<file path="src/rtl/pingpong_pkg.sv">
// pingpong_pkg: shared width default and state encoding for the ping-pong buffer
package pingpong_pkg;
  localparam int WIDTH = 16;
  typedef enum logic [1:0] {
    ST_EMPTY = 2'd0,
    ST_ONE   = 2'd1,
    ST_FULL  = 2'd2
  } state_e;
endpackage

</file>
<file path="src/rtl/pingpong_buf_16b.sv">
// pingpong_buf_16b: two-bank ping-pong buffer whose banks and read pointer drive an external 2:1 mux
module pingpong_buf_16b
  import pingpong_pkg::*;
#(
  parameter int WIDTH = pingpong_pkg::WIDTH
) (
  input  logic             clk,
  input  logic             rst,
  input  logic             flush,
  input  logic             in_valid,
  input  logic [WIDTH-1:0] in_data,
  output logic             in_ready,
  input  logic             out_ready,
  output logic             out_valid,
  output logic [WIDTH-1:0] a_o,
  output logic [WIDTH-1:0] b_o,
  output logic             s_o,
  output logic [1:0]       count_o
);
  state_e           state_q, state_d;
  logic             wptr_q, rptr_q;
  logic [WIDTH-1:0] bank0_q, bank1_q;
  logic             push, pop;
  assign out_valid = (state_q == ST_ONE) || (state_q == ST_FULL);
  assign in_ready  = (state_q != ST_FULL) && !rst;
  assign push      = in_valid && in_ready;
  assign pop       = out_valid && out_ready;
  assign a_o       = bank0_q;
  assign b_o       = bank1_q;
  assign s_o       = rptr_q;
  assign count_o   = state_q == ST_FULL ? 2'd2 : state_q == ST_ONE ? 2'd1 : 2'd0;
  // next occupancy; flush wins over any push/pop, the unused encoding falls back to empty
  always_comb begin
    state_d = flush                 ? ST_EMPTY :
              state_q == ST_EMPTY   ? (push ? ST_ONE : ST_EMPTY) :
              state_q == ST_ONE     ? (push && !pop ? ST_FULL : !push && pop ? ST_EMPTY : ST_ONE) :
              state_q == ST_FULL    ? (pop ? ST_ONE : ST_FULL) :
                                      ST_EMPTY;
  end
  // occupancy, pointers and banks; flush clears pointers but leaves bank contents intact
  always_ff @(posedge clk) begin
    if (rst) begin
      state_q <= ST_EMPTY;
      wptr_q  <= 1'b0;
      rptr_q  <= 1'b0;
      bank0_q <= '0;
      bank1_q <= '0;
    end else if (flush) begin
      state_q <= ST_EMPTY;
      wptr_q  <= 1'b0;
      rptr_q  <= 1'b0;
    end else begin
      state_q <= state_d;
      if (push) wptr_q <= ~wptr_q;
      if (pop) rptr_q <= ~rptr_q;
      if (push && !wptr_q) bank0_q <= in_data;
      if (push && wptr_q) bank1_q <= in_data;
    end
  end
endmodule

</file>
<file path="config.mk">
export PLATFORM = ihp-sg13g2
export DESIGN_NAME = pingpong_buf_16b
export DESIGN_NICKNAME = d
export VERILOG_FILES = /design/src/rtl/pingpong_pkg.sv /design/src/rtl/pingpong_buf_16b.sv
export SDC_FILE = /design/constraint.sdc
export NUM_CORES = 1
export LEC_CHECK = 0
export ABC_AREA = 1
export BUFFER_PORTS_ARGS = -buffer_cell sg13g2_buf_2
export CELL_PAD_IN_SITES_DETAIL_PLACEMENT = 0
export CELL_PAD_IN_SITES_GLOBAL_PLACEMENT = 1
export CORE_MARGIN = 20
export CORE_UTILIZATION = 41
export CTS_CLUSTER_DIAMETER = 80
export DETAILED_ROUTE_END_ITERATION = 6
export GPL_TIMING_DRIVEN = 0
export PLACE_DENSITY = 0.84
export RECOVER_POWER = 25
export SETUP_SLACK_MARGIN = 0.2
export SLEW_MARGIN = 10
export SYNTH_ARGS = -nofsm -noshare
export SYNTH_HDL_FRONTEND = slang
export SYNTH_SLANG_ARGS = --single-unit
</file>
<file path="constraint.sdc">
create_clock -name clk -period 1.23 [get_ports clk]
set_input_delay 0.3075 -clock clk [delete_from_list [all_inputs] [get_ports clk]]
set_output_delay 0.3075 -clock clk [all_outputs]
set_load 0.01 [all_outputs]
</file>
==> results of run 1 <==
## routing by layer
| metal | vias to the layer above | GRT usage, % | share of wire [%] |
|---|---|---|---|
| Metal1 | 1061 | - | - |
| Metal2 | 795 | 14.1 | 54 |
| Metal3 | 14 | 10.2 | 46 |
| Metal4 | 0 | 0 | 0.54 |
| Metal5 | - | 0 | 0 |
## cells in the final DEF (no fill, tap or decap), types with 2 or more instances in the layout
cell | Yosys | layout
nor2_1 | 4 | 3
buf_8 | 3 | 8
buf_16 | 0 | 5
dfrbpq_1 | 36 | 34
nor2b_1 | 13 | 9
nand3_1 | 2 | 2
dfrbpq_2 | 0 | 2
inv_1 | 52 | 56
buf_1 | 6 | 41
nand2_1 | 52 | 47
inv_4 | 2 | 2
tiehi | 1 | 36
nand4_1 | 32 | 32
nor2b_2 | 20 | 24
nand2_2 | 22 | 27
buf_2 | 5 | 48
a21oi_1 | 3 | 3
buf_4 | 0 | 10
nor2_2 | 3 | 4
## logic make-up after synthesis
kind of cell	Yosys count	share of synthesized area, %
buffers and inverters	68	12.4
other	1	0.194
DFF	36	47.1
xor gates and xnor gates	1	0.387
and+or+nand+nor	151	38.8
AOI/OAI and AO/OA	4	1.11
## repair_timing
action | CTS | global route
endpoints found under the hold margin | 0 | 0
setup endpoints to repair | 31 | 33
pin swaps | 3 | 8
gates resized for setup | 14 | 31
gates cloned | 0 | 0
setup buffers | 9 | 11
## Yosys cell counts (2+ instances only)
cell | number | area (um2)
inv_1 | 52 | 283
nand2_1 | 52 | 377
dfrbpq_1 | 36 | 1760
nand4_1 | 32 | 348
nand2_2 | 22 | 240
nor2b_2 | 20 | 254
nor2b_1 | 13 | 118
buf_1 | 6 | 43.5
buf_2 | 5 | 45.4
nor2_1 | 4 | 29.0
a21oi_1 | 3 | 27.2
buf_8 | 3 | 70.8
nor2_2 | 3 | 32.7
inv_4 | 2 | 21.8
nand3_1 | 2 | 18.1
## layout make-up
| type | count | area (um2) | share of cell area [%] |
|---|---|---|---|
| inverter | 54 | 305 | 5.87 |
| multi-input combinational | 156 | 1540 | 29.7 |
| sequential | 36 | 1770 | 34.1 |
| clock buffer | 9 | 131 | 2.52 |
| clock inverter | 4 | 21.8 | 0.420 |
| timing repair buffer | 89 | 916 | 17.7 |
| buffer | 14 | 247 | 4.76 |
| tie | 36 | 261 | 5.03 |
## power groups by stage
stage / sequential (mW) / clock, mW / combinational (mW)
3_3_place_gp: 1.65 / 0 / 0.230
3_5_place_dp: 1.65 / 0 / 0.242
5_1_grt: 1.63 / 0.630 / 0.330
6_report: 1.63 / 0.562 / 0.303
2_1_floorplan: 1.66 / 0 / 0.149
4_1_cts: 1.63 / 0.578 / 0.257
## sequential cells by signal (all words and copies together) (netlist names)
signal,flops
state_q,2
a_o,16
wptr_q,1
s_o,1
b_o,16
## stage by stage
| step | cells | area, um2 |
|---|---|---|
| final | 398 | 5190 |
| after detailed placement | 365 | 4600 |
| after floorplan | 296 | 4000 |
| after CTS | 387 | 4890 |
| after global routing | 398 | 5190 |
| after global placement | 352 | 4510 |
## worst max path at each step
| stage | end | slack [ns] | cells past startpoint |
|---|---|---|---|
| floorplan | a_o[10] | 0.25 | 7 |
| global placement | in_ready | 0.13 | 4 |
| detailed placement | b_o[7] | -0.1 | 7 |
| CTS | in_ready | 0.16 | 4 |
| global route | out_valid | 0.06 | 4 |
| finish | out_valid | 0.14 | 4 |
## worst register-to-register path, delay by kind of cell (launching register included)
family / cells / stage delay [ns]
and+or+nand+nor: 5 / 0.51
buffers and inverters: 3 / 0.23
DFF: 1 / 0.22
==> results by group, run 1 <==
Critical path
  • Reg2reg setup slack: 0.15 ns
  • CP Max Fanout: 4
  • Kind of critical path: register to output pin
  • R2r worst-path depth: 8
  • Arr. time, crit path: ~0.78 ns
  • Worst r2r dst: a_o[0]
  • Crit path launch type: register
  • RR Startpoint: state_q[1]
  • Launch point of the critical path: state_q[0]
  • Worst path cell trace: inv_1 > nand2_1 > nand2b_1 > buf_2
  • Crit end category: output pin
  • Slowest stage delay, CP: ~0.19 ns
  • Worst path required time: roughly 0.92 ns
  • Bufs and invs on worst path: 2
  • CP max stage cell: dfrbpq_2
  • CP top delay family: flip-flops

Power
  • Leak: between 200 and 250 nW
  • Worst VDD drop: a little under 6 mV
  • Sequential Power Share: 65.3%
  • Total power: between 2 and 2.5 mW
  • Internal: between 2 and 2.5 mW
  • Combinational Power Share: 12.1%
  • Clk pwr share: roughly 23%
  • Power Dens Cells: between 400 and 500 nW/um2
  • Net switching power: ~440 uW
  • Switching Share: about 18%

Place
  • Port Buffers: 56
  • Detailed placer's ending HPWL: 6.15 mm
  • Routability cong.: ~0.54
  • Post-placement setup slack: -0.0957 ns

STA
  • Fin crit period: 1.09 ns
  • Max-fanout violation count: 0
  • Final Worst Setup Slack: roughly 0.14 ns
  • Period utilization: about nine tenths
  • RSZ-0062 raised after global routing: yes
  • Worst Skew: 0.00373 ns
  • Setup_tns: 0 ns
  • Slew Limit Fails: 0
  • FMAX: between 900 and 1000 MHz
  • Fin Hold WS: around 0.25 ns
  • Worst-Margin Slew: 0.255 ns
  • Setup-failing EPs final: 0
  • Fin. Hold Viols: 0
  • Rel. slew slack: 89.8%

Drt
  • Vias/cell: 4.70
  • Drc violations: 0
  • Final ANT Viol Nets: 0
  • Routed WL per cell: between 15 and 20 um
  • DRT Pass-1 Iters: 4
  • Metal4 routed WL: 42 um
  • Vias: between 1,500 and 2,000
  • DRT Wirelength: a little under 8 mm
  • Metal2 Wirelength: about 4.2 mm
  • Metal3 routed WL: 3.57 mm
  • DR iter-0 viols: 78

Final layout
  • Layout cell share with drive strength beyond 1: about a third
  • N_diodes: 0
  • Area Overhead vs Synth: 38.5%
  • Fillers: between 500 and 600
  • Final net count: about 420
  • Fin util: 60.2%

Hold path
  • Hold Crit Class: primary input to register
  • Hold wc startpoint: in_valid
  • Worst Hold Depth: 3
  • Worst Hold End: state_q[1]

GRT
  • Largest net degree at the start of global routing: 9
  • GRT Residual Overflow: 0
  • Total GRT Usage: 5.96%
  • First-pass GRT wire length: ~12 mm
  • Vias in the first global route: between 1,500 and 2,000
  • Initial antenna violation count: 0

Floorplan
  • Well Taps: 0
  • Core area: roughly 8600 um2
  • Ports: 58
  • # rows: 24
  • Die footprint: about 18,000 um2
  • Die Wd: between 100 and 150 um
  • Initial Utilization: between 40% and 50%
  • Chip Height: 136 um

CTS
  • Skew-Pair Late Insertion Delay: approximately 0.23 ns
  • CTS tree: done
  • Root Driver: buf_4
  • Clk slew on worst S/H paths: ~0.04 ns
  • Clk buf depth: 2
  • CTS Buf Count: 9
  • H-tree depth: 3
  • Hold-fix buffers at CTS: 0
  • Clock Sinks: 36

Synth
  • Cells after synthesis: around 260
  • Mapped cell area: 3750 um2
  • Yosys reg bits: 36
  • Yosys cell types: 21
  • Syn Area/Cell: 14.4 um2
  • Register area share after synthesis: 47.1%
  • Synth Warn #: 1
  • Dominant synthesized flop cell: dfrbpq_1

Status
  • Status: complete, no violations

Run
  • Max cap viols: 0
Power figures use the tool's default switching activity.
==> run 2: changes to the inputs <==
Settings changed: PLACE_DENSITY 0.84 to unset, PLACE_DENSITY_LB_ADDON set to 0.1.
==> run 2 against run 1 <==
  * Sequential power is essentially flat
  * Clock-buffer cell count unchanged
  * Combinational power is 10% lower
  * Worst setup slack got worse by 0.027 ns
  * Hold slack gained 0.014 ns
  * Sequential cell count stayed put
  * Global-route usage rose by 0.29 points
  * Largest cell class unchanged
  * Largest power group unchanged
==> results by group, run 2 (synthesis results as in run 1) <==
STA
  • Max-fanout violation count: 0
  • Fin Hold WS: 0.260 ns
  • FMAX: 896 MHz
  • Slew Limit Fails: 0
  • RSZ-0062 raised after global routing: yes
  • Worst Skew: between 0.004 and 0.005 ns
  • Setup-failing EPs final: 0
  • Fin crit period: approximately 1.1 ns
  • Fin. Hold Viols: 0
  • Period utilization: roughly nine tenths
  • Worst-Margin Slew: 0.168 ns
  • Rel. slew slack: 93.3%
  • Final Worst Setup Slack: about 0.11 ns

Floorplan
  • # rows: 24
  • Die Wd: approximately 140 um
  • Core area: about 8600 um2
  • Initial Utilization: between 40 and 50%
  • Well Taps: 0
  • Die footprint: 18,400 um2
  • Ports: slightly below 60
  • Chip Height: approximately 140 um

GRT
  • Initial antenna violation count: 0
  • Largest net degree at the start of global routing: 9
  • First-pass GRT wire length: 12.3 mm
  • Vias in the first global route: 2,017
  • GRT Residual Overflow: 0
  • Total GRT Usage: 6.26%

Critical path
  • Arr. time, crit path: between 0.8 and 0.9 ns
  • CP Max Fanout: 4
  • Launch point of the critical path: state_q[0]
  • Crit path launch type: register
  • Worst r2r dst: b_o[12]
  • Reg2reg setup slack: between 0.15 and 0.2 ns
  • RR Startpoint: state_q[0]
  • Worst path required time: between 0.9 and 1 ns
  • Worst setup path endpoint: in_ready
  • R2r worst-path depth: 9
  • Crit end category: output pin
  • Kind of critical path: register to output pin

Drt
  • Routed WL per cell: around 20 um
  • Drc violations: 0
  • DRT Wirelength: 8.10 mm
  • Final ANT Viol Nets: 0
  • Vias: 1,889
  • Vias/cell: around 4.7
  • DRT Pass-1 Iters: 4
  • DR iter-0 viols: a little under 80

CTS
  • Root Driver: buf_4
  • Clk slew on worst S/H paths: 0.04 ns
  • Clk buf depth: 2
  • Clock Sinks: 36
  • CTS Buf Count: 9
  • CTS tree: done
  • Skew-Pair Late Insertion Delay: 0.22 ns
  • Hold-fix buffers at CTS: 0
  • H-tree depth: 3

Place
  • Routability cong.: 0.514
  • Post-placement setup slack: -0.100 ns
  • Detailed placer's ending HPWL: 6.41 mm
  • Placed Instance Area: 4600 um2
  • Port Buffers: between 50 and 60

Power
  • Leak: between 200 and 250 nW
  • Worst VDD drop: between 5 and 6 mV
  • Power Dens Cells: 480 nW/um2
  • Total power: around 2.5 mW

Final layout
  • N_diodes: 0
  • Layout cell share with drive strength beyond 1: around 30%
  • Most common cell after layout, fill and taps aside: inv_1
  • Final net count: ~420
  • Fin util: 59.3%
  • Highest-count cells in the layout ignoring fill and taps: inv_1 (55), buf_1 (51), nand2_1 (51)
  • Area Overhead vs Synth: 36.6%
  • Finished layout cell area: around 5100 um2

Hold path
  • Hold wc startpoint: in_valid
  • Hold Crit Class: primary input to register

Status
  • Status: complete, no violations

Run
  • Max cap viols: 0
run 2: changes by cell type in the layout (fill, tap and decap cells not counted), moves of 2 or more:
| cell | change |
|---|---|
| nor2b_2 | -4 |
| buf_16 | -3 |
| nand2_1 | +4 |
| buf_4 | +3 |
| nor2b_1 | +4 |
| buf_2 | -2 |
| buf_1 | +10 |
| nand2_2 | -4 |
run 2: how the worst min path moves through the flow:
stage	cells after the start	to	slack, ns
final	3	state_q[1]	0.26
after global routing	3	state_q[1]	0.24
after CTS	3	state_q[1]	0.25
after detailed placement	2	s_o	0.31
after global placement	2	s_o	0.31
after floorplan	2	wptr_q	0.30
run 2: cell type report:
class                      count  area (um2)
fill                         520        3510
sequential                    36        1770
multi-input combinational    156        1520
timing repair buffer          96         942
inverter                      54         318
tie                           36         261
buffer                        14         160
clock buffer                   9         131
clock inverter                 4        21.8
run 2: what timing repair did:
item	4_1_cts	5_1_grt
setup buffers	15	12
gates resized for setup	19	12
hold endpoints to repair	0	0
setup endpoints to repair	28	32
pin swaps	5	2
run 2: metal layers:
layer,routed length [um],part of all wire (%),global-route usage [%]
Metal2,4240,52,14.9
Metal3,3740,46,10.6
Metal4,116,1.4,0
Metal5,0,0,0
run 2: report_power, final:
| part | internal (mW) | switching (mW) |
|---|---|---|
| Sequential | 1.62 | 0.00945 |
| Clock | 0.278 | 0.275 |
| Combinational | 0.132 | 0.140 |
run 2: stage by stage:
step                TNS (ns)  instances
floorplan                  0        296
global placement           0        352
detailed placement     -1.47        365
CTS                        0        393
global route               0        405
finish                     0        405
run 2: worst max-delay path, cell delays in order, from the launching register on:
cell and delay (ns):
dfrbpq_1 0.21, inv_4 0.04, a21oi_2 0.09, buf_2 0.11, buf_8 0.07, buf_8 0.06
==> run 3: changes to the inputs <==
Settings changed: PLACE_DENSITY_LB_ADDON 0.1 to 0.08.
==> run 3 against run 2 <==
  * Core utilization grew 1.5 points
  * Critical endpoint is now out_valid
  * Combinational power grew 11%
  * Largest cell class unchanged
  * Highest routed layer unchanged
  * Register-to-register slack is essentially flat
  * Via count grew 1.3%
  * Sequential share of layout area shrank 0.87 points
  * Final cell count shrank 0.25%
==> results by group, run 3 (synthesis results as in run 1) <==
Status
  • Status: complete, no violations

CTS
  • Skew-Pair Late Insertion Delay: 0.23 ns
  • CTS Buf Count: 9
  • CTS tree: done
  • Root Driver: buf_4
  • Clk slew on worst S/H paths: 0.04 ns
  • H-tree depth: 3
  • Clk buf depth: 2
  • Clock Sinks: 36

Final layout
  • Highest-count cells in the layout ignoring fill and taps: inv_1 (55), buf_2 (48), buf_1 (47)
  • Area Overhead vs Synth: 40.1%
  • Most common cell after layout, fill and taps aside: inv_1
  • Layout cell share with drive strength beyond 1: between 30% and 40%
  • Fillers: 507
  • N_diodes: 0
  • Final net count: 423

STA
  • Worst-Margin Slew: around 0.17 ns
  • Rel. slew slack: a little over 90%
  • RSZ-0062 raised after global routing: yes
  • FMAX: slightly below 900 MHz
  • Fin crit period: between 1 and 1.5 ns
  • Slew Limit Fails: 0
  • Max-fanout violation count: 0
  • Fin. Hold Viols: 0
  • Worst Skew: approximately 0.0064 ns
  • Period utilization: about nine tenths
  • Setup_tns: 0 ns
  • Setup-failing EPs final: 0
  • Fin Hold WS: between 0.2 and 0.3 ns

Floorplan
  • Initial Utilization: around 43%
  • Die footprint: around 18,000 um2
  • Ports: 58
  • Die Wd: roughly 140 um
  • Core area: about 8600 um2
  • Chip Height: ~140 um
  • # rows: 24
  • Well Taps: 0

Drt
  • Metal2 Wirelength: approximately 4.1 mm
  • Routed WL per cell: roughly 20 um
  • Final ANT Viol Nets: 0
  • DR iter-0 viols: between 80 and 90
  • Vias: ~1,900
  • DRT Wirelength: 8.17 mm
  • Top Metal Used: Metal4
  • Drc violations: 0
  • Metal4 routed WL: about 110 um
  • Metal3 routed WL: slightly below 4 mm
  • DRT Pass-1 Iters: 4
  • Vias/cell: ~4.7

Place
  • Detailed placer's ending HPWL: about 6.3 mm
  • Port Buffers: 56
  • Routability cong.: 0.513

Power
  • Total power: between 2 and 2.5 mW
  • Worst VDD drop: 6.26 mV
  • Leak: 236 nW
  • Power Dens Cells: about 480 nW/um2

GRT
  • Total GRT Usage: just over 6%
  • First-pass GRT wire length: about 12 mm
  • GRT Residual Overflow: 0
  • Largest net degree at the start of global routing: 9
  • Vias in the first global route: 2,073
  • Initial antenna violation count: 0

Critical path
  • Arr. time, crit path: a little over 0.8 ns
  • Slowest stage delay, CP: 0.21 ns
  • Crit path launch type: register
  • CP Max Fanout: 4
  • Worst path required time: 0.92 ns
  • CP max stage cell: dfrbpq_2
  • Worst path cell trace: buf_1 > nor2_2 > nand2b_1 > buf_2
  • Crit end category: output pin
  • Kind of critical path: register to output pin

Hold path
  • Hold Crit Class: primary input to register

Run
  • Max cap viols: 0
==> run 3: worst paths after layout <==
check	to	start	cells after the start	slack, ns
setup / recovery	out_valid	state_q[1]	4	0.1
setup reg to reg	a_o[1]	state_q[0]	9	0.15
hold / removal	state_q[1]	in_valid	3	0.25
hold reg to reg	s_o	s_o	2	0.33
==> run 3: report_power, final <==
part / switching [mW] / internal [mW]
Sequential: 0.00908 / 1.62
Combinational: 0.148 / 0.154
Clock: 0.288 / 0.278
==> run 3: timing repair <==
action                     in CTS  in global routing
pin swaps                       6                  4
setup buffers                  14                 12
setup endpoints to repair      25                 32
gates resized for setup        19                 34
hold buffers                    0                  0
==> run 3: routing by layer <==
layer | vias up | global-route usage (%)
Metal1 | 1083 | -
Metal2 | 808 | 14.2
Metal3 | 23 | 11.0
Metal4 | 0 | 0
Metal5 | - | 0
==> run 3: stage by stage <==
stage	area (um2)	worst slack (ns)	cells	util (%)
final	5250	0.0997	404	60.9
after global routing	5250	0.0475	404	60.9
after CTS	4940	0.114	392	57.3
after detailed placement	4600	-0.103	365	53.4
after global placement	4510	0.111	352	52.3
after floorplan	4000	0.247	296	-
==> run 3: area by class of cell <==
type | instances | area [um2] | share of cell area, %
Sequential cell | 36 | 1770 | 33.6
Buffer | 14 | 210 | 4.01
Tie cell | 36 | 261 | 4.98
Timing Repair Buffer | 95 | 983 | 18.7
Clock inverter | 4 | 21.8 | 0.415
Multi-Input combinational cell | 156 | 1570 | 29.8
Clock buffer | 9 | 131 | 2.49
Inverter | 54 | 310 | 5.91
==> run 3: worst max-delay path: cells and delay by family (launching register included) <==
family	cells	cell delay [ns]
simple gates	2	0.17
flops	1	0.21
buf+inv	2	0.21
